The PDK used here is IHP SG13G2 with a modified .lib file: the timing, capacitance and power values were changed, while the .lef, .gds and wire RC files are unchanged. All results below are for the modified .lib, and differ from what the original PDK gives.

File: src/rtl/alu_pkg.sv
// Shared definitions for the sequential ALU core and anything else that
// reuses the combinational ALU.
//   - opcode constants (6-bit encodings)
//   - button index assignments
//   - flag bit indices inside the {carry, overflow, zero} vector
//   - FSM state encoding of the sequencer
package alu_pkg;

  localparam logic [5:0] OP_ADD = 6'b100000;
  localparam logic [5:0] OP_SUB = 6'b100010;
  localparam logic [5:0] OP_AND = 6'b100100;
  localparam logic [5:0] OP_OR  = 6'b100101;
  localparam logic [5:0] OP_XOR = 6'b100110;
  localparam logic [5:0] OP_NOR = 6'b100111;
  localparam logic [5:0] OP_SRA = 6'b000011;
  localparam logic [5:0] OP_SRL = 6'b000010;

  localparam int BTN_A     = 0;
  localparam int BTN_B     = 1;
  localparam int BTN_OP    = 2;
  localparam int BTN_CHAIN = 3;

  localparam int NB_FLAGS   = 3;
  localparam int FLAG_CARRY = 2;
  localparam int FLAG_OVF   = 1;
  localparam int FLAG_ZERO  = 0;

  typedef enum logic [1:0] {
    ST_WAIT = 2'd0,
    ST_EXEC = 2'd1,
    ST_SHOW = 2'd2
  } state_t;

endpackage

File: src/rtl/alu_seq_core_if.sv
// Board-side bundle of the sequential ALU core.
//   i_sw    : switch data (operands, opcode in the low bits)
//   i_btn   : raw asynchronous buttons {chain, load OP, load B, load A}
//   o_led   : registered ALU result
//   o_flags : registered {carry, overflow, zero}
//   o_valid : A, B and OP have all been loaded since reset
// master = stimulus side, slave = the core.
interface alu_seq_core_if #(
  parameter int NB_DATA = 8,
  parameter int NB_BTN  = 4
);
  logic [NB_DATA-1:0] i_sw;
  logic [NB_BTN-1:0]  i_btn;
  logic [NB_DATA-1:0] o_led;
  logic [2:0]         o_flags;
  logic               o_valid;

  modport master (output i_sw, i_btn, input o_led, o_flags, o_valid);
  modport slave  (input i_sw, i_btn, output o_led, o_flags, o_valid);
endinterface

File: src/rtl/alu_comb.sv
// Purely combinational ALU.
//   a, b   : operands (unsigned bit vectors, signed view for overflow/SRA)
//   op     : opcode, compared against the encodings in alu_pkg
//   result : a op b
//   flags  : {carry, overflow, zero}; undefined opcodes give 0 with zero set
module alu_comb
  import alu_pkg::*;
#(
  parameter int NB_DATA = 8,
  parameter int NB_OP   = 6
) (
  input  logic [NB_DATA-1:0]  a,
  input  logic [NB_DATA-1:0]  b,
  input  logic [NB_OP-1:0]    op,
  output logic [NB_DATA-1:0]  result,
  output logic [NB_FLAGS-1:0] flags
);

  localparam int M = NB_DATA - 1;
  localparam logic [NB_DATA-1:0] WIDTH_V = NB_DATA'(NB_DATA);

  logic [NB_DATA:0] sum, diff;
  logic             carry, ovf, over_shift;

  always_comb begin
    sum        = {1'b0, a} + {1'b0, b};
    diff       = {1'b0, a} - {1'b0, b};
    // Shift amounts of NB_DATA or more saturate instead of wrapping.
    over_shift = (b >= WIDTH_V);
    result     = '0;
    carry      = 1'b0;
    ovf        = 1'b0;
    case (op)
      NB_OP'(OP_ADD): begin
        result = sum[M:0];
        carry  = sum[NB_DATA];
        ovf    = (a[M] == b[M]) && (result[M] != a[M]);
      end
      NB_OP'(OP_SUB): begin
        result = diff[M:0];
        // No borrow out of the top bit means a >= b unsigned.
        carry  = ~diff[NB_DATA];
        ovf    = (a[M] != b[M]) && (result[M] != a[M]);
      end
      NB_OP'(OP_AND): result = a & b;
      NB_OP'(OP_OR):  result = a | b;
      NB_OP'(OP_XOR): result = a ^ b;
      NB_OP'(OP_NOR): result = ~(a | b);
      NB_OP'(OP_SRA): result = over_shift ? {NB_DATA{a[M]}} : NB_DATA'($signed(a) >>> b);
      NB_OP'(OP_SRL): result = over_shift ? '0 : (a >> b);
      default:        result = '0;
    endcase
    flags             = '0;
    flags[FLAG_CARRY] = carry;
    flags[FLAG_OVF]   = ovf;
    flags[FLAG_ZERO]  = (result == '0);
  end

endmodule

File: src/rtl/alu_seq_core.sv
// Button-driven sequential ALU.
//   clock   : system clock, rising edge
//   i_reset : synchronous active-high reset
//   bus     : alu_seq_core_if.slave (switches, buttons, LEDs, flags, valid)
// Each button is synchronised (2 flops) and edge-detected against a history
// flop; the resulting one-cycle pulses load A, B, OP or chain the result
// back into A. A small FSM registers the ALU output one cycle after a load
// once all three registers hold data.
module alu_seq_core
  import alu_pkg::*;
#(
  parameter int NB_DATA = 8,
  parameter int NB_OP   = 6,
  parameter int NB_BTN  = 4
) (
  input logic           clock,
  input logic           i_reset,
  alu_seq_core_if.slave bus
);

  logic [NB_BTN-1:0]   pulse;
  logic [2:0]          settle;
  logic [NB_DATA-1:0]  a, b, led, alu_res;
  logic [NB_OP-1:0]    op;
  logic [NB_FLAGS-1:0] flags, alu_flags;
  logic                ld_a, ld_b, ld_op, valid;
  logic                ld_a_nxt, ld_b_nxt, ld_op_nxt, all_nxt, load_any;
  state_t              state;

  // settle[2] rises once the history flops hold genuinely sampled levels
  // after reset; until then a button held across reset would look like a
  // fresh edge, so edges are masked.
  for (genvar n = 0; n < NB_BTN; n++) begin : g_btn
    logic s1, s2, h;
    always_ff @(posedge clock) begin
      if (i_reset) begin
        s1 <= 1'b0;
        s2 <= 1'b0;
        h  <= 1'b0;
      end else begin
        s1 <= bus.i_btn[n];
        s2 <= s1;
        h  <= s2;
      end
    end
    assign pulse[n] = s2 & ~h & settle[2];
  end

  always_comb begin
    ld_a_nxt  = ld_a | pulse[BTN_A] | pulse[BTN_CHAIN];
    ld_b_nxt  = ld_b | pulse[BTN_B];
    ld_op_nxt = ld_op | pulse[BTN_OP];
    all_nxt   = ld_a_nxt & ld_b_nxt & ld_op_nxt;
    load_any  = |pulse;
  end

  alu_comb #(.NB_DATA(NB_DATA), .NB_OP(NB_OP)) u_alu (
    .a      (a),
    .b      (b),
    .op     (op),
    .result (alu_res),
    .flags  (alu_flags)
  );

  always_ff @(posedge clock) begin
    if (i_reset) begin
      settle <= '0;
      a      <= '0;
      b      <= '0;
      op     <= '0;
      ld_a   <= 1'b0;
      ld_b   <= 1'b0;
      ld_op  <= 1'b0;
      led    <= '0;
      flags  <= '0;
      valid  <= 1'b0;
      state  <= ST_WAIT;
    end else begin
      settle <= {settle[1:0], 1'b1};
      // Direct load beats chain when both land together.
      if (pulse[BTN_A])          a <= bus.i_sw;
      else if (pulse[BTN_CHAIN]) a <= led;
      if (pulse[BTN_B])  b  <= bus.i_sw;
      if (pulse[BTN_OP]) op <= bus.i_sw[NB_OP-1:0];
      ld_a  <= ld_a_nxt;
      ld_b  <= ld_b_nxt;
      ld_op <= ld_op_nxt;
      case (state)
        ST_WAIT: if (load_any && all_nxt) begin
          state <= ST_EXEC;
          valid <= 1'b1;
        end
        // Operands were updated on the edge that entered EXEC.
        ST_EXEC: begin
          led   <= alu_res;
          flags <= alu_flags;
          state <= ST_SHOW;
        end
        ST_SHOW: if (load_any) state <= ST_EXEC;
        default: state <= ST_WAIT;
      endcase
    end
  end

  assign bus.o_led   = led;
  assign bus.o_flags = flags;
  assign bus.o_valid = valid;

endmodule

File: src/flat_wrapper.sv
// flat-port wrapper written by rule: the top's interface ports become plain ports
module alu_seq_core_flat import alu_pkg::*;
#(
  parameter int NB_DATA = 8,
  parameter int NB_OP   = 6,
  parameter int NB_BTN  = 4
)
  (clock, i_reset, bus_i_sw, bus_i_btn, bus_o_led, bus_o_flags, bus_o_valid);
  alu_seq_core_if #(.NB_DATA(NB_DATA), .NB_BTN(NB_BTN)) bus_i ();
  input logic clock;
  input logic i_reset;
  input wire logic [$bits(bus_i.i_sw)-1:0] bus_i_sw;
  input wire logic [$bits(bus_i.i_btn)-1:0] bus_i_btn;
  output wire logic [$bits(bus_i.o_led)-1:0] bus_o_led;
  output wire logic [$bits(bus_i.o_flags)-1:0] bus_o_flags;
  output wire logic [$bits(bus_i.o_valid)-1:0] bus_o_valid;
  assign bus_i.i_sw = bus_i_sw;
  assign bus_i.i_btn = bus_i_btn;
  assign bus_o_led = bus_i.o_led;
  assign bus_o_flags = bus_i.o_flags;
  assign bus_o_valid = bus_i.o_valid;
  alu_seq_core #(.NB_DATA(NB_DATA), .NB_OP(NB_OP), .NB_BTN(NB_BTN)) u_core (.clock(clock), .i_reset(i_reset), .bus(bus_i));
endmodule
File: config.mk
export PLATFORM = ihp-sg13g2
export DESIGN_NAME = alu_seq_core_flat
export DESIGN_NICKNAME = d
export VERILOG_FILES = /design/src/rtl/alu_pkg.sv /design/src/rtl/alu_seq_core_if.sv /design/src/rtl/alu_comb.sv /design/src/rtl/alu_seq_core.sv /design/src/flat_wrapper.sv
export SDC_FILE = /design/constraint.sdc
export NUM_CORES = 1
export LEC_CHECK = 0
export ABC_AREA = 0
export BUFFER_PORTS_ARGS = -buffer_cell sg13g2_buf_2
export CORE_MARGIN = 35
export CORE_UTILIZATION = 50
export DETAILED_ROUTE_END_ITERATION = 8
export LIB_FILES = /design/modified/sg13g2_stdcell_typ_1p20V_25C.lib
export PLACE_DENSITY = 0.68
export RECOVER_POWER = 50
export SYNTH_ARGS = -nofsm -noshare
export SYNTH_HDL_FRONTEND = slang
export SYNTH_HIERARCHICAL = 1
export SYNTH_SLANG_ARGS = --single-unit
File: constraint.sdc
create_clock -name clock -period 2.4 [get_ports clock]
set_input_delay 0 -clock clock [delete_from_list [all_inputs] [get_ports clock]]
set_output_delay 0 -clock clock [all_outputs]
set_load 0.1 [all_outputs]
File: ihp-sg13g2_excerpts/config.mk
# From ihp-sg13g2/config.mk (excerpt)
# The design's config.mk overrides what is set with ?=.
export DONT_USE_CELLS += \
sg13g2_lgcp_1 \
sg13g2_sighold \
sg13g2_slgcp_1 \
sg13g2_dfrbp_2
export IO_PLACER_V ?= Metal2
export IO_PLACER_H ?= Metal3
export CORE_MARGIN ?= 17.5
export PLACE_DENSITY ?= 0.65
export MIN_ROUTING_LAYER    ?= Metal2
export MAX_ROUTING_LAYER    ?= Metal5
File: ihp-sg13g2_excerpts/tech.lef
# From ihp-sg13g2/lef/sg13g2_tech.lef (excerpt)
LAYER Metal1
  TYPE ROUTING ;
  DIRECTION HORIZONTAL ;
  PITCH 0.42 ;
  WIDTH 0.16 ;
END Metal1
LAYER Metal2
  TYPE ROUTING ;
  DIRECTION VERTICAL ;
  PITCH 0.48 ;
  WIDTH 0.20 ;
END Metal2
LAYER Metal3
  TYPE ROUTING ;
  DIRECTION HORIZONTAL ;
  PITCH 0.42 ;
  WIDTH 0.20 ;
END Metal3
LAYER Metal4
  TYPE ROUTING ;
  DIRECTION VERTICAL ;
  PITCH 0.48 ;
  WIDTH 0.20 ;
END Metal4
LAYER Metal5
  TYPE ROUTING ;
  DIRECTION HORIZONTAL ;
  PITCH 0.42 ;
  WIDTH 0.20 ;
END Metal5
# From ihp-sg13g2/lef/sg13g2_stdcell.lef (excerpt)
SITE CoreSite
  CLASS CORE ;
  SIZE 0.48 BY 3.78 ;
END CoreSite
File: ihp-sg13g2_excerpts/setRC.tcl
# From ihp-sg13g2/setRC.tcl (excerpt)
# Resistance in kohm and capacitance in pF, per um of wire. Final timing uses extracted values instead.
set_layer_rc -layer Metal2 -resistance 2.53519E-03 -capacitance 1.69121E-04
set_layer_rc -layer Metal3 -resistance 1.54329E-03 -capacitance 1.82832E-04
set_layer_rc -layer Metal4 -resistance 6.31424E-04 -capacitance 1.66454E-04
set_layer_rc -layer Metal5 -resistance 6.84051E-04 -capacitance 8.57431E-05
set_wire_rc -signal -resistance 2.07259E-03 -capacitance 1.73072E-04
set_wire_rc -clock -resistance 2.48603E-03 -capacitance 1.44812E-04
File: ihp-sg13g2_excerpts/modified/cells.lib
/* modified .lib: these are not the original PDK's values */
/* An excerpt, not the whole library; the values are the modified ones that the flow read. Cells:
   for some kinds of gate, the type with the most total area after synthesis (run 1). It also covers
   part of the worst setup path after layout (run 1). Delay tables are given for some arcs of that
   path, cut to the rows and columns near its slews and loads. Where several tables fit an arc's
   edges, the slowest sets its delay; tables that set no delay on this path are left out. Further
   tables are examples, with their first few index points only. Everything else is left out. */
/* /design/modified/sg13g2_stdcell_typ_1p20V_25C.lib (modified) */
library (sg13g2_stdcell_typ_1p20V_25C) {
  delay_model : table_lookup;
  capacitive_load_unit (1,pf);
  leakage_power_unit : "1pW";
  time_unit : "1ns";
  voltage_unit : "1V";
  input_threshold_pct_fall : 50;
  input_threshold_pct_rise : 50;
  nom_voltage : 1.2;
  output_threshold_pct_fall : 50;
  output_threshold_pct_rise : 50;
  slew_lower_threshold_pct_fall : 20;
  slew_lower_threshold_pct_rise : 20;
  slew_upper_threshold_pct_fall : 80;
  slew_upper_threshold_pct_rise : 80;
  power_lut_template (POWER_7x7ds1) {
    variable_1 : input_transition_time;
    variable_2 : total_output_net_capacitance;
  }
  lu_table_template (TIMING_DELAY_7x7ds1) {
    variable_1 : input_net_transition;
    variable_2 : total_output_net_capacitance;
  }
  power_lut_template (passive_POWER_7x1ds1) {
    variable_1 : input_transition_time;
  }
  cell (sg13g2_a21oi_1) {
    area : 9.072;
    cell_leakage_power : 62.9624;
    pin (Y) {
      direction : "output";
      function : "!((A1*A2)+B1)";
      max_capacitance : 0.3;
      timing () {
        related_pin : "A2";
        timing_sense : negative_unate;
        timing_type : combinational;
        cell_fall (TIMING_DELAY_7x7ds1) {
          index_1 ("0.0186, 0.0966");
          index_2 ("0.001, 0.0234, 0.039");
          values ( \
            "0.0406656, 0.128566, 0.188095", \
            "0.0674484, 0.163292, 0.223315" \
          );
        }
      }
    }
    pin (A1) {
      direction : "input";
      capacitance : 0.00385782;
    }
    pin (A2) {
      direction : "input";
      capacitance : 0.00390335;
    }
    pin (B1) {
      direction : "input";
      capacitance : 0.00368421;
    }
  }
  cell (sg13g2_and2_1) {
    area : 9.072;
    cell_leakage_power : 132.106;
    pin (X) {
      direction : "output";
      function : "(A*B)";
      max_capacitance : 0.3;
      timing () {
        related_pin : "A";
        timing_sense : positive_unate;
        timing_type : combinational;
        cell_rise (TIMING_DELAY_7x7ds1) {
          index_1 ("0.0186, 0.0966");
          index_2 ("0.001, 0.0234, 0.039");
          values ( \
            "0.0623196, 0.126977, 0.168058", \
            "0.092578, 0.15815, 0.19916" \
          );
        }
      }
    }
    pin (A) {
      direction : "input";
      capacitance : 0.00310192;
    }
    pin (B) {
      direction : "input";
      capacitance : 0.00309407;
    }
  }
  cell (sg13g2_buf_1) {
    area : 7.2576;
    cell_leakage_power : 121.349;
    pin (X) {
      direction : "output";
      function : "A";
      max_capacitance : 0.3;
      timing () {
        related_pin : "A";
        timing_sense : positive_unate;
        timing_type : combinational;
        cell_rise (TIMING_DELAY_7x7ds1) {
          index_1 ("0.0186, 0.0966, 0.174");
          index_2 ("0.001, 0.0234, 0.039, 0.0648");
          values ( \
            "0.0462218, 0.107243, 0.147769, 0.214662", \
            "0.0771661, 0.138782, 0.179374, 0.246162", \
            "0.0965228, 0.158824, 0.199339, 0.266239" \
          );
        }
      }
    }
    pin (A) {
      direction : "input";
      capacitance : 0.00224076;
    }
  }
  cell (sg13g2_dfrbpq_1) {
    area : 48.9888;
    cell_leakage_power : 296.099;
    pin (Q) {
      direction : "output";
      function : "IQ";
      max_capacitance : 0.3;
      timing () {
        related_pin : "CLK";
        timing_sense : non_unate;
        timing_type : rising_edge;
        cell_rise (TIMING_DELAY_7x7ds1) {
          index_1 ("0.0186, 0.0966");
          index_2 ("0.039, 0.0648, 0.108");
          values ( \
            "0.312549, 0.397356, 0.538415", \
            "0.357698, 0.442082, 0.583235" \
          );
        }
      }
    }
    pin (CLK) {
      direction : "input";
      capacitance : 0.00412682;
      internal_power () {
        rise_power (passive_POWER_7x1ds1) {
          index_1 ("0.0186, 0.0966, 0.174");
          values ( \
            "0.0144713, 0.0139653, 0.0139998" \
          );
        }
      }
    }
    pin (D) {
      direction : "input";
      capacitance : 0.00211523;
    }
    pin (RESET_B) {
      direction : "input";
      capacitance : 0.00757912;
    }
    ff (IQ,IQN) {
      clear : "RESET_B'";
      clocked_on : "CLK";
      next_state : "D";
    }
  }
  cell (sg13g2_inv_1) {
    area : 5.4432;
    cell_leakage_power : 39.692;
    pin (Y) {
      direction : "output";
      function : "!(A)";
      max_capacitance : 0.3;
      timing () {
        related_pin : "A";
        timing_sense : negative_unate;
        timing_type : combinational;
        cell_rise (TIMING_DELAY_7x7ds1) {
          index_1 ("0.0186, 0.0966");
          index_2 ("0.001, 0.0234");
          values ( \
            "0.0187139, 0.0772562", \
            "0.0362484, 0.115915" \
          );
        }
      }
    }
    pin (A) {
      direction : "input";
      capacitance : 0.00301082;
    }
  }
  cell (sg13g2_mux2_1) {
    area : 18.144;
    cell_leakage_power : 182.291;
    pin (X) {
      direction : "output";
      function : "(!S*A0)+(S*A1)";
      max_capacitance : 0.3;
      timing () {
        related_pin : "S";
        timing_sense : positive_unate;
        timing_type : combinational;
        when : "(!A0 * A1)";
        cell_rise (TIMING_DELAY_7x7ds1) {
          index_1 ("0.0966, 0.174");
          index_2 ("0.001, 0.0234");
          values ( \
            "0.123621, 0.19978", \
            "0.149019, 0.226383" \
          );
        }
      }
      internal_power () {
        related_pin : "S";
        rise_power (POWER_7x7ds1) {
          index_1 ("0.0186, 0.0966, 0.174");
          index_2 ("0.001, 0.0234");
          values ( \
            "0.00753372, 0.00784962", \
            "0.00745791, 0.00775779", \
            "0.00743201, 0.00767313" \
          );
        }
      }
    }
    pin (A0) {
      direction : "input";
      capacitance : 0.00289177;
    }
    pin (A1) {
      direction : "input";
      capacitance : 0.00299999;
    }
    pin (S) {
      direction : "input";
      capacitance : 0.00525232;
    }
  }
  cell (sg13g2_nand2_1) {
    area : 7.2576;
    cell_leakage_power : 45.4975;
    pin (Y) {
      direction : "output";
      function : "!(A*B)";
      max_capacitance : 0.3;
      timing () {
        related_pin : "B";
        timing_sense : negative_unate;
        timing_type : combinational;
        cell_fall (TIMING_DELAY_7x7ds1) {
          index_1 ("0.174, 0.3294");
          index_2 ("0.001, 0.0234");
          values ( \
            "0.0813683, 0.215995", \
            "0.101566, 0.272345" \
          );
        }
      }
    }
    pin (A) {
      direction : "input";
      capacitance : 0.0034054;
    }
    pin (B) {
      direction : "input";
      capacitance : 0.00351418;
    }
  }
  cell (sg13g2_nor2_1) {
    area : 7.2576;
    cell_leakage_power : 66.3388;
    pin (Y) {
      direction : "output";
      function : "!(A+B)";
      max_capacitance : 0.3;
    }
    pin (A) {
      direction : "input";
      capacitance : 0.00352719;
    }
    pin (B) {
      direction : "input";
      capacitance : 0.00338611;
    }
  }
  cell (sg13g2_nor4_2) {
    area : 21.7728;
    pin (Y) {
      direction : "output";
      function : "!(A+B+C+D)";
      max_capacitance : 0.6;
      timing () {
        related_pin : "D";
        timing_sense : negative_unate;
        timing_type : combinational;
        cell_rise (TIMING_DELAY_7x7ds1) {
          index_1 ("0.0186, 0.0966");
          index_2 ("0.001, 0.0468, 0.078");
          values ( \
            "0.0628886, 0.343313, 0.529871", \
            "0.0874026, 0.369186, 0.556466" \
          );
        }
      }
    }
    pin (A) {
      direction : "input";
      capacitance : 0.0066803;
    }
    pin (B) {
      direction : "input";
      capacitance : 0.00663191;
    }
    pin (C) {
      direction : "input";
      capacitance : 0.00657959;
    }
    pin (D) {
      direction : "input";
      capacitance : 0.00641941;
    }
  }
  cell (sg13g2_o21ai_1) {
    area : 9.072;
    cell_leakage_power : 119.042;
    pin (Y) {
      direction : "output";
      function : "!((A1+A2)*B1)";
      max_capacitance : 0.3;
      timing () {
        related_pin : "A1";
        timing_sense : negative_unate;
        timing_type : combinational;
        cell_rise (TIMING_DELAY_7x7ds1) {
          index_1 ("0.0186, 0.0966, 0.174");
          index_2 ("0.001, 0.0234, 0.039");
          values ( \
            "0.0721888, 0.241517, 0.357463", \
            "0.102976, 0.276515, 0.392766", \
            "0.122995, 0.306466, 0.423143" \
          );
        }
      }
      internal_power () {
        related_pin : "B1";
        rise_power (POWER_7x7ds1) {
          index_1 ("0.0186, 0.0966, 0.174");
          index_2 ("0.001, 0.0234");
          values ( \
            "0.00198506, 0.00258703", \
            "0.00180529, 0.00231037", \
            "0.00197909, 0.00214082" \
          );
        }
      }
    }
    pin (A1) {
      direction : "input";
      capacitance : 0.00512476;
    }
    pin (A2) {
      direction : "input";
      capacitance : 0.00507771;
    }
    pin (B1) {
      direction : "input";
      capacitance : 0.00487864;
    }
  }
  cell (sg13g2_or4_1) {
    area : 14.5152;
    cell_leakage_power : 114.18;
    pin (X) {
      direction : "output";
      function : "(A+B+C+D)";
      max_capacitance : 0.3;
      timing () {
        related_pin : "A";
        timing_sense : positive_unate;
        timing_type : combinational;
        cell_rise (TIMING_DELAY_7x7ds1) {
          index_1 ("0.0186, 0.0966, 0.174");
          index_2 ("0.001, 0.0234");
          values ( \
            "0.0682255, 0.138563", \
            "0.111736, 0.181919", \
            "0.141803, 0.213233" \
          );
        }
      }
    }
    pin (A) {
      direction : "input";
      capacitance : 0.00282076;
    }
    pin (B) {
      direction : "input";
      capacitance : 0.00272189;
    }
    pin (C) {
      direction : "input";
      capacitance : 0.00268619;
    }
    pin (D) {
      direction : "input";
      capacitance : 0.0025967;
    }
  }
  cell (sg13g2_tiehi) {
    area : 7.2576;
    cell_leakage_power : 57.4854;
    pin (L_HI) {
      direction : "output";
      function : "1";
    }
  }
  cell (sg13g2_xnor2_1) {
    area : 14.5152;
    cell_leakage_power : 122.703;
    pin (Y) {
      direction : "output";
      function : "!(A^B)";
      max_capacitance : 0.3;
      timing () {
        related_pin : "A";
        timing_sense : non_unate;
        timing_type : combinational;
        cell_rise (TIMING_DELAY_7x7ds1) {
          index_1 ("0.0186, 0.0966, 0.174");
          index_2 ("0.001, 0.0234");
          values ( \
            "0.0451488, 0.154724", \
            "0.0680084, 0.181424", \
            "0.0822092, 0.204485" \
          );
        }
      }
    }
    pin (A) {
      direction : "input";
      capacitance : 0.00837647;
    }
    pin (B) {
      direction : "input";
      capacitance : 0.00758158;
    }
  }
}
The following results are with the modified .lib, not the original.
The excerpt's cells in the synthesized netlist (run 1) --
Instances and area:
- dfrbpq_1 | number 54, total area 2645.4 um^2
- mux2_1 | number 26, total area 471.7 um^2
- o21ai_1 | number 46, total area 417.3 um^2
- nand2_1 | number 51, total area 370.1 um^2
- a21oi_1 | number 38, total area 344.7 um^2
- nor2_1 | number 42, total area 304.8 um^2
- and2_1 | number 21, total area 190.5 um^2
- buf_1 | number 23, total area 166.9 um^2
- inv_1 | number 21, total area 114.3 um^2
- xnor2_1 | number 7, total area 101.6 um^2
- or4_1 | number 6, total area 87.1 um^2
- nor4_2 | number 2, total area 43.5 um^2
- tiehi | number 1, total area 7.3 um^2
- types not in the excerpt (25) | number 186, total area 2296.6 um^2
- total | number 524, total area 7562.0 um^2

Slew, load and delay along the final worst setup path (run 1) --
Extracted parasitics: loads include the wires, and delays are computed at the effective capacitance, not at the whole load.
Launch: path kind flip-flop to flip-flop, clock arrival at the launching flip-flop 0.2199 ns
Arc by arc:
- dfrbpq_1 | timing arc CLK -> Q, edges rise -> rise, wire delay to the input 0.0000 ns, slew at the input 0.0526 ns, load capacitance 0.0470 pF, arc delay 0.3582 ns, output arrival 0.5781 ns
- buf_2 | timing arc A -> X, edges rise -> rise, wire delay to the input 0.0003 ns, slew at the input 0.2299 ns, load capacitance 0.0549 pF, arc delay 0.1999 ns, output arrival 0.7782 ns
- buf_1 | timing arc A -> X, edges rise -> rise, wire delay to the input 0.0001 ns, slew at the input 0.1112 ns, load capacitance 0.0311 pF, arc delay 0.1624 ns, output arrival 0.9408 ns
- a21o_1 | timing arc A1 -> X, edges rise -> rise, wire delay to the input 0.0002 ns, slew at the input 0.1234 ns, load capacitance 0.0050 pF, arc delay 0.1285 ns, output arrival 1.0694 ns
- a21oi_1 | timing arc A2 -> Y, edges rise -> fall, wire delay to the input 0.0000 ns, slew at the input 0.0346 ns, load capacitance 0.0082 pF, arc delay 0.0751 ns, output arrival 1.1445 ns
- a22oi_1 | timing arc A2 -> Y, edges fall -> rise, wire delay to the input 0.0001 ns, slew at the input 0.0658 ns, load capacitance 0.0071 pF, arc delay 0.1076 ns, output arrival 1.2522 ns
- mux2_1 | timing arc S -> X, edges rise -> rise, wire delay to the input 0.0001 ns, slew at the input 0.0980 ns, load capacitance 0.0059 pF, arc delay 0.1406 ns, output arrival 1.3928 ns
- nand4_1 | timing arc D -> Y, edges rise -> fall, wire delay to the input 0.0001 ns, slew at the input 0.0452 ns, load capacitance 0.0212 pF, arc delay 0.2780 ns, output arrival 1.6709 ns
- nor4_2 | timing arc B -> Y, edges fall -> rise, wire delay to the input 0.0004 ns, slew at the input 0.2842 ns, load capacitance 0.0155 pF, arc delay 0.2598 ns, output arrival 1.9310 ns
- nand2_1 | timing arc B -> Y, edges rise -> fall, wire delay to the input 0.0004 ns, slew at the input 0.2012 ns, load capacitance 0.0068 pF, arc delay 0.1213 ns, output arrival 2.0527 ns
- nor4_2 | timing arc D -> Y, edges fall -> rise, wire delay to the input 0.0000 ns, slew at the input 0.0822 ns, load capacitance 0.0039 pF, arc delay 0.1009 ns, output arrival 2.1537 ns
- nand2_1 | timing arc A -> Y, edges rise -> fall, wire delay to the input 0.0000 ns, slew at the input 0.1017 ns, load capacitance 0.0046 pF, arc delay 0.0791 ns, output arrival 2.2328 ns
- a21oi_1 | timing arc A1 -> Y, edges fall -> rise, wire delay to the input 0.0000 ns, slew at the input 0.0565 ns, load capacitance 0.0037 pF, arc delay 0.0704 ns, output arrival 2.3032 ns
At the end point: arrival 2.3033 ns, required time 2.4729 ns, slack 0.1697 ns

The following results are with the modified .lib, not the original.
==> impl_metrics.json, run 1 <==
{
  "cap_violations": 0,
  "period_share_pct": 92.9,
  "clkPwrFrac_pct": 17.3,
  "firstDrtPassIters": 4,
  "die_area_um2": 37200,
  "cts_tree": "built",
  "p_leak_nw": 375,
  "clk_latency_ps": 220,
  "n_antenna_cell": 0,
  "synth_compound_area_share_pct": 16.2,
  "path_clk_slew_ps": 50,
  "wl_per_cell_um": 25.5,
  "dpl_worst_slack_ps": 180,
  "cts_root_buf": "buf_4",
  "core_um2": 14400,
  "critical_path.max_stage_delay_ps": 360,
  "power.density_nw_per_um2": 244,
  "drv_slew": 0,
  "grt_pass1_vias": 3923,
  "overflow": 0,
  "metal2_length_mm": 8.70,
  "syn_inst": 524,
  "internal_power_mw": 1.77,
  "layout-drive-gt1-share_pct": 6.67,
  "yosysTopAreaCellShare_pct": 35.0,
  "worstPathRequired_ps": 2470,
  "synthTopCellsByArea": "dfrbpq_1 35%, mux2_1 6.2%, o21ai_1 5.5%",
  "ys_seq_elements": 54,
  "worst_slack_ps": 170,
  "die_y_um": 193,
  "syn_avg_cell_area_um2": 14.4,
  "antenna_found_initial": 0,
  "combPwrFrac_pct": 5.1,
  "synth_comb_area_leader": "simple AND/OR/NAND/NOR gates",
  "route.metal3.wl_mm": 6.95,
  "cts_buffers": 9,
  "drv_fanout": 0,
  "critPathCaptureType": "flip-flop",
  "grtUsageTotal_pct": 5.95,
  "critPathArrivalTime_ps": 2300,
  "synth-simple-area-share_pct": 28.2,
  "tns_ps": 0,
  "fmax_mhz": 448,
  "ant_nets": 0,
  "clock-sinks": 54,
  "synthXorXnorAreaFrac_pct": 2.50,
  "final_nets": 659,
  "clockBufferDepth": 2,
  "synth_area_um2": 7560,
  "fin_skew_ps": 5.55,
  "htreeDepth": 3,
  "hpwlAfterDp_mm": 13.1,
  "finalSetupViolations": 0,
  "drt_wl_total_mm": 16.4,
  "synth_area_leader_cell": "dfrbpq_1",
  "die_x_um": 193,
  "cp_num_buf_inv": 2,
  "vias": 4056,
  "worstSetupPathType": "reg -> reg",
  "hold_violations": 0,
  "switchingPower_uw": 304,
  "synth-seq-area-share_pct": 35.0,
  "crit_fanout": 8,
  "num_tap_cells": 0,
  "relSlewSlack_pct": 75.9,
  "p_sw_share_pct": 14.6,
  "drt_iter0_drc": 243,
  "viasPerCell": 6.29,
  "postCtsSetupBuffers": 0,
  "pwr-share-seq_pct": 77.7,
  "syn2layout_area_growth_pct": 12.5,
  "grt_pass1_wl_mm": 25.8,
  "synth_flop_cell": "dfrbpq_1",
  "ys_types": 38,
  "min-delay-path-class": "in -> reg",
  "cp-start-kind": "flip-flop",
  "grt_max_degree": 9,
  "vdd_drop_max_uv": 2240,
  "tightest_slew_ps": 604,
  "fin_crit_ps": 2230,
  "dr_wl_metal4_um": 788,
  "rows": 31,
  "rsz0062_at_grt": "no",
  "drc": 0,
  "yosysWarnings": 5,
  "io_buffers": 25,
  "place.gp.congestion": 0.491,
  "cp_cell_sequence": "buf_2, buf_1, a21o_1, a21oi_1, a22oi_1, mux2_1, nand4_1, nor4_2, nand2_1, nor4_2, nand2_1, a21oi_1",
  "status": "complete, no violations",
  "start_util_pct": 52.5,
  "crit_family": "simple AND/OR/NAND/NOR gates",
  "synth_mux_area_share_pct": 9.86,
  "ios": 26,
  "slowest_stage": "dfrbpq_1"
}
==> synth_stat cells (15+ instances only) <==
library cell,instances
dfrbpq_1,54
nand2_1,51
o21ai_1,46
nor2_1,42
a21oi_1,38
mux2_1,26
buf_1,23
nor2b_1,22
and2_1,21
inv_1,21
nor3_1,20
nand3_1,18
a221oi_1,17
nand2b_1,15
==> path summary, 6_finish.rpt <==
check | cells past startpoint | slack, ps | endpoint | startpoint
worst min register to register | 1 | 310 | u_core/g_btn[2].s2 | u_core/g_btn[2].s1
worst max-delay path | 12 | 170 | u_core/bus.o_flags[0] | u_core/b[0]
worst min-delay path | 3 | 280 | u_core/g_btn[2].s1 | bus_i_btn[2]
worst max register to register | 12 | 170 | u_core/bus.o_flags[0] | u_core/b[0]
==> cell usage in the layout (no fill, tap or decap), types with 4 or more instances in the layout <==
master	Yosys	layout
nand3_1	18	18
nor3_1	20	20
nand2b_1	15	15
buf_2	5	17
tiehi	1	54
o21ai_1	46	46
and3_1	8	8
dlygate4sd3_1	0	15
and2_1	21	21
a221oi_1	17	17
mux2_1	26	26
a21oi_1	38	38
xnor2_1	7	7
a22oi_1	12	12
buf_1	23	66
nand4_1	8	8
inv_1	21	21
buf_4	8	11
dfrbpq_1	54	54
a21o_1	7	7
or4_1	6	6
mux2_2	8	8
nor2_1	42	42
xor2_1	6	6
nand2_1	51	51
nand3b_1	4	4
nor4_1	7	6
nor2b_1	22	22
or2_1	5	5
==> state kept, by name, indices dropped and copies added, names as in the netlist, 2 cells and up <==
name,count
u_core/b,8
u_core/g_btn.s2,4
u_core/g_btn.s1,4
u_core/settle,3
u_core/bus.o_flags,3
u_core/op,6
u_core/g_btn.h,4
u_core/state,2
u_core/a,8
u_core/bus.o_led,8
==> worst reg2reg max path: stages (launching register included) <==
cell and delay, ps:
dfrbpq_1 360, buf_2 200, buf_1 160, a21o_1 130
a21oi_1 80, a22oi_1 110, mux2_1 140, nand4_1 280
nor4_2 260, nand2_1 120, nor4_2 100, nand2_1 80
a21oi_1 70
==> layer usage <==
layer   up-vias  part of all wire (%)  track usage (%)
Metal1     2082                     -                -
Metal2     1830                    53             15.4
Metal3      144                    42             9.01
Metal4        0                   4.8           0.0237
Metal5        -                     0                0
==> kinds of logic after synthesis <==
kind of cell,Yosys count
other cells,1
buf+inv,63
compound gates,120
simple gates,236
flops,54
xor+xnor,13
mux,37
==> metrics by stage <==
| stage | total power, mW | hold slack, ps | std cells | util [%] | instance area [µm²] |
|---|---|---|---|---|---|
| floorplan | 1.70 | 100 | 577 | - | 7950 |
| global placement | 1.73 | 162 | 619 | 56.4 | 8110 |
| detailed placement | 1.73 | 162 | 619 | 56.4 | 8110 |
| CTS | 2.08 | 266 | 645 | 59.2 | 8520 |
| global route | 2.13 | 252 | 645 | 59.1 | 8510 |
| finish | 2.08 | 276 | 645 | 59.1 | 8510 |
==> power groups by stage <==
stage | logic, mW | registers [mW] | clock network (mW)
2_1_floorplan | 0.0702 | 1.63 | 0
6_report | 0.105 | 1.61 | 0.358
5_1_grt | 0.114 | 1.61 | 0.402
3_3_place_gp | 0.0894 | 1.64 | 0
3_5_place_dp | 0.0904 | 1.64 | 0
4_1_cts | 0.102 | 1.61 | 0.368
==> what timing repair did <==
| item | in CTS | in global routing |
|---|---|---|
| resized for setup | 0 | 1 |
| hold buffers | 15 | 0 |
| endpoints found under the setup margin | 0 | 1 |
| endpoints found under the hold margin | 14 | 0 |
==> area by class of cell <==
cell class | instances | area (µm²)
multi-input cells | 406 | 4310
inverters | 22 | 125
flip-flops and latches | 54 | 2650
repair buffers | 98 | 878
tie cells | 54 | 392
fillers | 810 | 5890
clock buffers | 11 | 160
Power figures use the tool's default switching activity.
==> run 2, diff against run 1 <==
==> constraint.sdc (replaced) <==
create_clock -name clock -period 2.4 [get_ports clock]
set_input_delay 0.24 -clock clock [delete_from_list [all_inputs] [get_ports clock]]
set_output_delay 0.24 -clock clock [all_outputs]
set_load 0.1 [all_outputs]
The following results are with the modified .lib, not the original.
==> run 2 against run 1 <==
  * Routed wire length decreased by 2.2%
  * Die area unchanged
  * Via count decreased by 1.7%
  * Register-to-register slack improved by 20 ps
  * Worst setup slack improved by 17 ps
  * Sequential cell count unchanged
  * Cell area decreased by 2.9%
  * Worst hold slack got worse by 110 ps
  * Largest power group unchanged
  * Power decreased by 0.64%
  * Count of clock-buffer cells in the layout unchanged
  * Global-route usage decreased by 0.089 points
==> impl_metrics.json, run 2 (same netlist as run 1, synthesis figures left out) <==
{
  "status": "complete, no violations",
  "num_tap_cells": 0,
  "rsz0062_at_grt": "no",
  "layout_common_cells": "66 x buf_1, 54 x dfrbpq_1, 54 x tiehi",
  "cts_resized": 0,
  "die_x_um": 193,
  "use_metal4_pct": 0.0237,
  "grt_use_metal2_pct": 15.0,
  "relSlewSlack_pct": 75.4,
  "drt_wl_total_mm": 16.1,
  "n_antenna_cell": 0,
  "fin_crit_ps": 2210,
  "grt_pass1_wl_mm": 25.4,
  "grt.metal3_usage_pct": 9.04,
  "drv_slew": 0,
  "die_y_um": 193,
  "io_buffers": 25,
  "period_share_pct": 92.2,
  "clock-sinks": 54,
  "die_area_um2": 37200,
  "dp.cells": 619,
  "core_um2": 14400,
  "path_clk_slew_ps": 50,
  "grt_pass1_vias": 3878,
  "worst_slack_ps": 186,
  "grt_max_degree": 9,
  "worstSetupPathType": "reg -> reg",
  "firstDrtPassIters": 4,
  "tns_ps": 0,
  "power.density_nw_per_um2": 250,
  "stdcell_count": 630,
  "clk_latency_ps": 220,
  "cp_num_buf_inv": 2,
  "critical_path.max_stage_delay_ps": 360,
  "drc": 0,
  "cp-start-kind": "flip-flop",
  "crit_fanout": 8,
  "slowest_stage": "dfrbpq_1",
  "top_usage_layer": "Metal2",
  "htreeDepth": 3,
  "drt_iter0_drc": 246,
  "vdd_drop_max_uv": 3320,
  "cts_buffers": 9,
  "syn2layout_area_growth_pct": 9.24,
  "grtUsageTotal_pct": 5.86,
  "finalSetupViolations": 0,
  "rows": 31,
  "cts-hold-fix-buffers": 0,
  "min-delay-path-class": "in -> reg",
  "tightest_slew_ps": 618,
  "start_util_pct": 52.5,
  "postCtsSetupBuffers": 0,
  "p_leak_nw": 384,
  "place.gp.congestion": 0.491,
  "overflow": 0,
  "ios": 26,
  "vias": 3987,
  "cap_violations": 0,
  "critPathCaptureType": "flip-flop",
  "cp_cell_sequence": "buf_2, buf_2, mux2_1, and2_1, o21ai_1, a21o_1, nand4_1, nor4_2, nand2_1, nor4_2, nand2_1, a21oi_1",
  "dpl_worst_slack_ps": 180,
  "fmax_mhz": 452,
  "worstPathRequired_ps": 2470,
  "crit_family": "simple AND/OR/NAND/NOR gates",
  "wl_per_cell_um": 25.5,
  "hpwlAfterDp_mm": 13.1,
  "ant_nets": 0,
  "fin_skew_ps": 5.56,
  "hold_violations": 0,
  "drv_fanout": 0,
  "cts_root_buf": "buf_4",
  "final_nets": 644,
  "clockBufferDepth": 2,
  "layout-drive-gt1-share_pct": 6.83,
  "critPathArrivalTime_ps": 2290,
  "viasPerCell": 6.33,
  "mostFrequentLayoutCell": "buf_1",
  "cts_tree": "built",
  "antenna_found_initial": 0
}
-- run 2: cell count changes in the layout (fill, tap and decap cells not counted), sizes merged --
cell	before	now
dlygate4sd3	15	0
-- run 2: per-stage QoR --
| stage | hold WS (ps) | area [µm²] | utilization (%) | power, mW |
|---|---|---|---|---|
| floorplan | 286 | 7950 | - | 1.70 |
| global placement | 289 | 8110 | 56.4 | 1.73 |
| detailed placement | 295 | 8110 | 56.4 | 1.73 |
| CTS | 154 | 8270 | 57.5 | 2.07 |
| global route | 137 | 8260 | 57.4 | 2.11 |
| finish | 166 | 8260 | 57.4 | 2.06 |
-- run 2: layout make-up --
class	instances	area [µm²]
fillers	827	6140
multi-input cells	406	4310
flip-flops and latches	54	2650
repair buffers	83	633
tie cells	54	392
clock buffers	11	160
inverters	22	125
-- run 2: power by group --
part	switching, mW	internal [mW]
clock	0.231	0.125
combinational	0.0620	0.0309
sequential	0.00672	1.61
total	0.300	1.76
-- run 2: worst register-to-register path, delay by kind of cell, from the launching register on --
family,cells,stage delay [ps]
AO/OA/AOI/OAI,3,320
buffers and inverters,2,330
multiplexers,1,220
flip-flops,1,360
AND/OR/NAND/NOR,6,840
-- run 2: worst paths after layout --
path,to,slack [ps],cells past startpoint,startpoint
min,u_core/g_btn[1].s1,170,2,bus_i_btn[1]
max,u_core/bus.o_flags[0],190,12,u_core/b[0]
max reg2reg,u_core/bus.o_flags[0],190,12,u_core/b[0]
min reg2reg,u_core/g_btn[2].s2,310,1,u_core/g_btn[2].s1
-- run 2: layer usage --
layer   part of all wire [%]  routed length (µm)
Metal2                    52                8430
Metal3                    43                6910
Metal4                   4.5                 729
Metal5                     0                   0
==> run 3, diff against run 2 <==
--- a/config.mk
+++ b/config.mk
@@ -7,12 +7,14 @@
 export LEC_CHECK = 0
 export ABC_AREA = 0
 export BUFFER_PORTS_ARGS = -buffer_cell sg13g2_buf_2
+export CAP_MARGIN = 20
 export CORE_MARGIN = 35
 export CORE_UTILIZATION = 50
 export DETAILED_ROUTE_END_ITERATION = 8
 export LIB_FILES = /design/modified/sg13g2_stdcell_typ_1p20V_25C.lib
 export PLACE_DENSITY = 0.68
 export RECOVER_POWER = 50
+export REMOVE_ABC_BUFFERS = 1
 export SYNTH_ARGS = -nofsm -noshare
 export SYNTH_HDL_FRONTEND = slang
 export SYNTH_HIERARCHICAL = 1
The following results are with the modified .lib, not the original.
==> run 3 against run 2 <==
  * Global-route usage down 0.092 points
  * Maximum frequency increased by 2.3%
  * Sequential power hardly changed
  * Sequential share of layout area increased by 0.12 points
  * First-iteration DRC count fell by 23%
  * Worst hold slack improved by 2.8 ps
  * Die area is the same
  * Combinational power fell by 1%
  * Via count fell by 0.98%
  * Largest cell class unchanged
==> impl_metrics.json, run 3 (same netlist as run 1, synthesis figures left out) <==
{
  "status": "complete, no violations",
  "hpwlAfterDp_mm": 13.1,
  "clk_latency_ps": 220,
  "grt_max_degree": 9,
  "cts-hold-fix-buffers": 0,
  "rows": 31,
  "min-delay-path-class": "in -> reg",
  "final_nets": 641,
  "cp_cell_sequence": "buf_1, buf_1, mux4_1, nand3_1, a21oi_1, nor4_1, o21ai_1, nor4_1, nand2_1, nor4_2, nand2_1, a21oi_1",
  "critPathCaptureType": "flip-flop",
  "drt_wl_total_mm": 15.9,
  "cts_root_buf": "buf_4",
  "placed_cell_area_um2": 8090,
  "cts_resized": 0,
  "place.gp.congestion": 0.496,
  "syn2layout_area_growth_pct": 8.83,
  "slowest_stage": "dfrbpq_1",
  "start_util_pct": 52.5,
  "critPathArrivalTime_ps": 2240,
  "core_um2": 14400,
  "fin_crit_ps": 2160,
  "worstSetupPathType": "reg -> reg",
  "worst_slack_ps": 236,
  "critical_path.max_stage_delay_ps": 350,
  "layout-drive-gt1-share_pct": 6.86,
  "wl_per_cell_um": 25.4,
  "grt_pass1_wl_mm": 25.5,
  "cap_violations": 0,
  "drt_iter0_drc": 190,
  "crit_fanout": 8,
  "htreeDepth": 3,
  "dpl_worst_slack_ps": 251,
  "seqCellArea_um2": 2650,
  "worstPathRequired_ps": 2470,
  "path_clk_slew_ps": 50,
  "rsz0062_at_grt": "no",
  "drv_fanout": 0,
  "ant_nets": 0,
  "period_share_pct": 90.2,
  "grt_pass1_vias": 3949,
  "multiInputGateArea_um2": 4290,
  "fin_skew_ps": 4.02,
  "cts_buffers": 9,
  "antenna_found_initial": 0,
  "die_x_um": 193,
  "fmax_mhz": 462,
  "p_leak_nw": 379,
  "io_buffers": 25,
  "vdd_drop_max_uv": 2830,
  "drc": 0,
  "die_area_um2": 37200,
  "firstDrtPassIters": 4,
  "power.density_nw_per_um2": 251,
  "grtUsageTotal_pct": 5.76,
  "vias": 3948,
  "num_tap_cells": 0,
  "hold_violations": 0,
  "overflow": 0,
  "ios": 26,
  "viasPerCell": 6.30,
  "tightest_slew_ps": 579,
  "fill_cells": 855,
  "layout_common_cells": "62 x buf_1, 54 x dfrbpq_1, 54 x tiehi",
  "mostFrequentLayoutCell": "buf_1",
  "tns_ps": 0,
  "cts_tree": "built",
  "drv_slew": 0,
  "clockBufferDepth": 2,
  "finalSetupViolations": 0,
  "final_area_um2": 8230,
  "die_y_um": 193,
  "cp-start-kind": "flip-flop",
  "relSlewSlack_pct": 76.9,
  "n_antenna_cell": 0,
  "postCtsSetupBuffers": 0,
  "clock-sinks": 54
}
## run 3: cell count changes in the layout (fill, tap and decap cells not counted), sizes merged
cell | before | now
buf | 94 | 91
## run 3: critical path, delay by kind of cell (launching register included)
family	cells	cell delay (ps)
muxes	1	220
and+or+nand+nor	6	760
buffers and inverters	2	380
AOI/OAI and AO/OA	3	320
DFF	1	350
## run 3: where the power goes
group / internal [mW] / switching [mW] / total (mW)
Combinational: 0.0308 / 0.0613 / 0.0921
Clock: 0.125 / 0.233 / 0.358
Sequential: 1.61 / 0.00717 / 1.61
Total: 1.76 / 0.301 / 2.06
## run 3: per-layer routing
| metal | wire length (µm) | track usage [%] | share of wire [%] | vias up |
|---|---|---|---|---|
| Metal3 | 6930 | 9.08 | 44 | 95 |
| Metal5 | 0 | 0 | 0 | - |
| Metal1 | - | - | - | 2037 |
| Metal4 | 529 | 0 | 3.3 | 0 |
| Metal2 | 8460 | 14.5 | 53 | 1816 |
## run 3: stage by stage
step                      hold slack, ps  total power, mW  instances  util, %
after floorplan                      282             1.70        536        -
after global placement               289             1.73        616     56.2
after detailed placement             289             1.73        616     56.2
after CTS                            146             2.07        627     57.3
after global routing                 156             2.11        627     57.2
final                                169             2.06        627     57.2
## run 3: area by class of cell
type | instances | area share, %
inverters | 22 | 1.52
repair buffers | 80 | 7.45
flip-flops and latches | 54 | 32.1
multi-input cells | 406 | 52.2
clock buffers | 11 | 1.94
tie cells | 54 | 4.76
## run 3: path summary, 6_finish.rpt
check                                        start                     to  slack, ps  cells past startpoint
worst max-delay path                   u_core/b[1]  u_core/bus.o_flags[0]        240                     12
worst min-delay path                       i_reset     u_core/g_btn[0].s1        170                      2
worst min register to register  u_core/g_btn[0].s1     u_core/g_btn[0].s2        310                      1
worst max register to register         u_core/b[1]  u_core/bus.o_flags[0]        240                     12
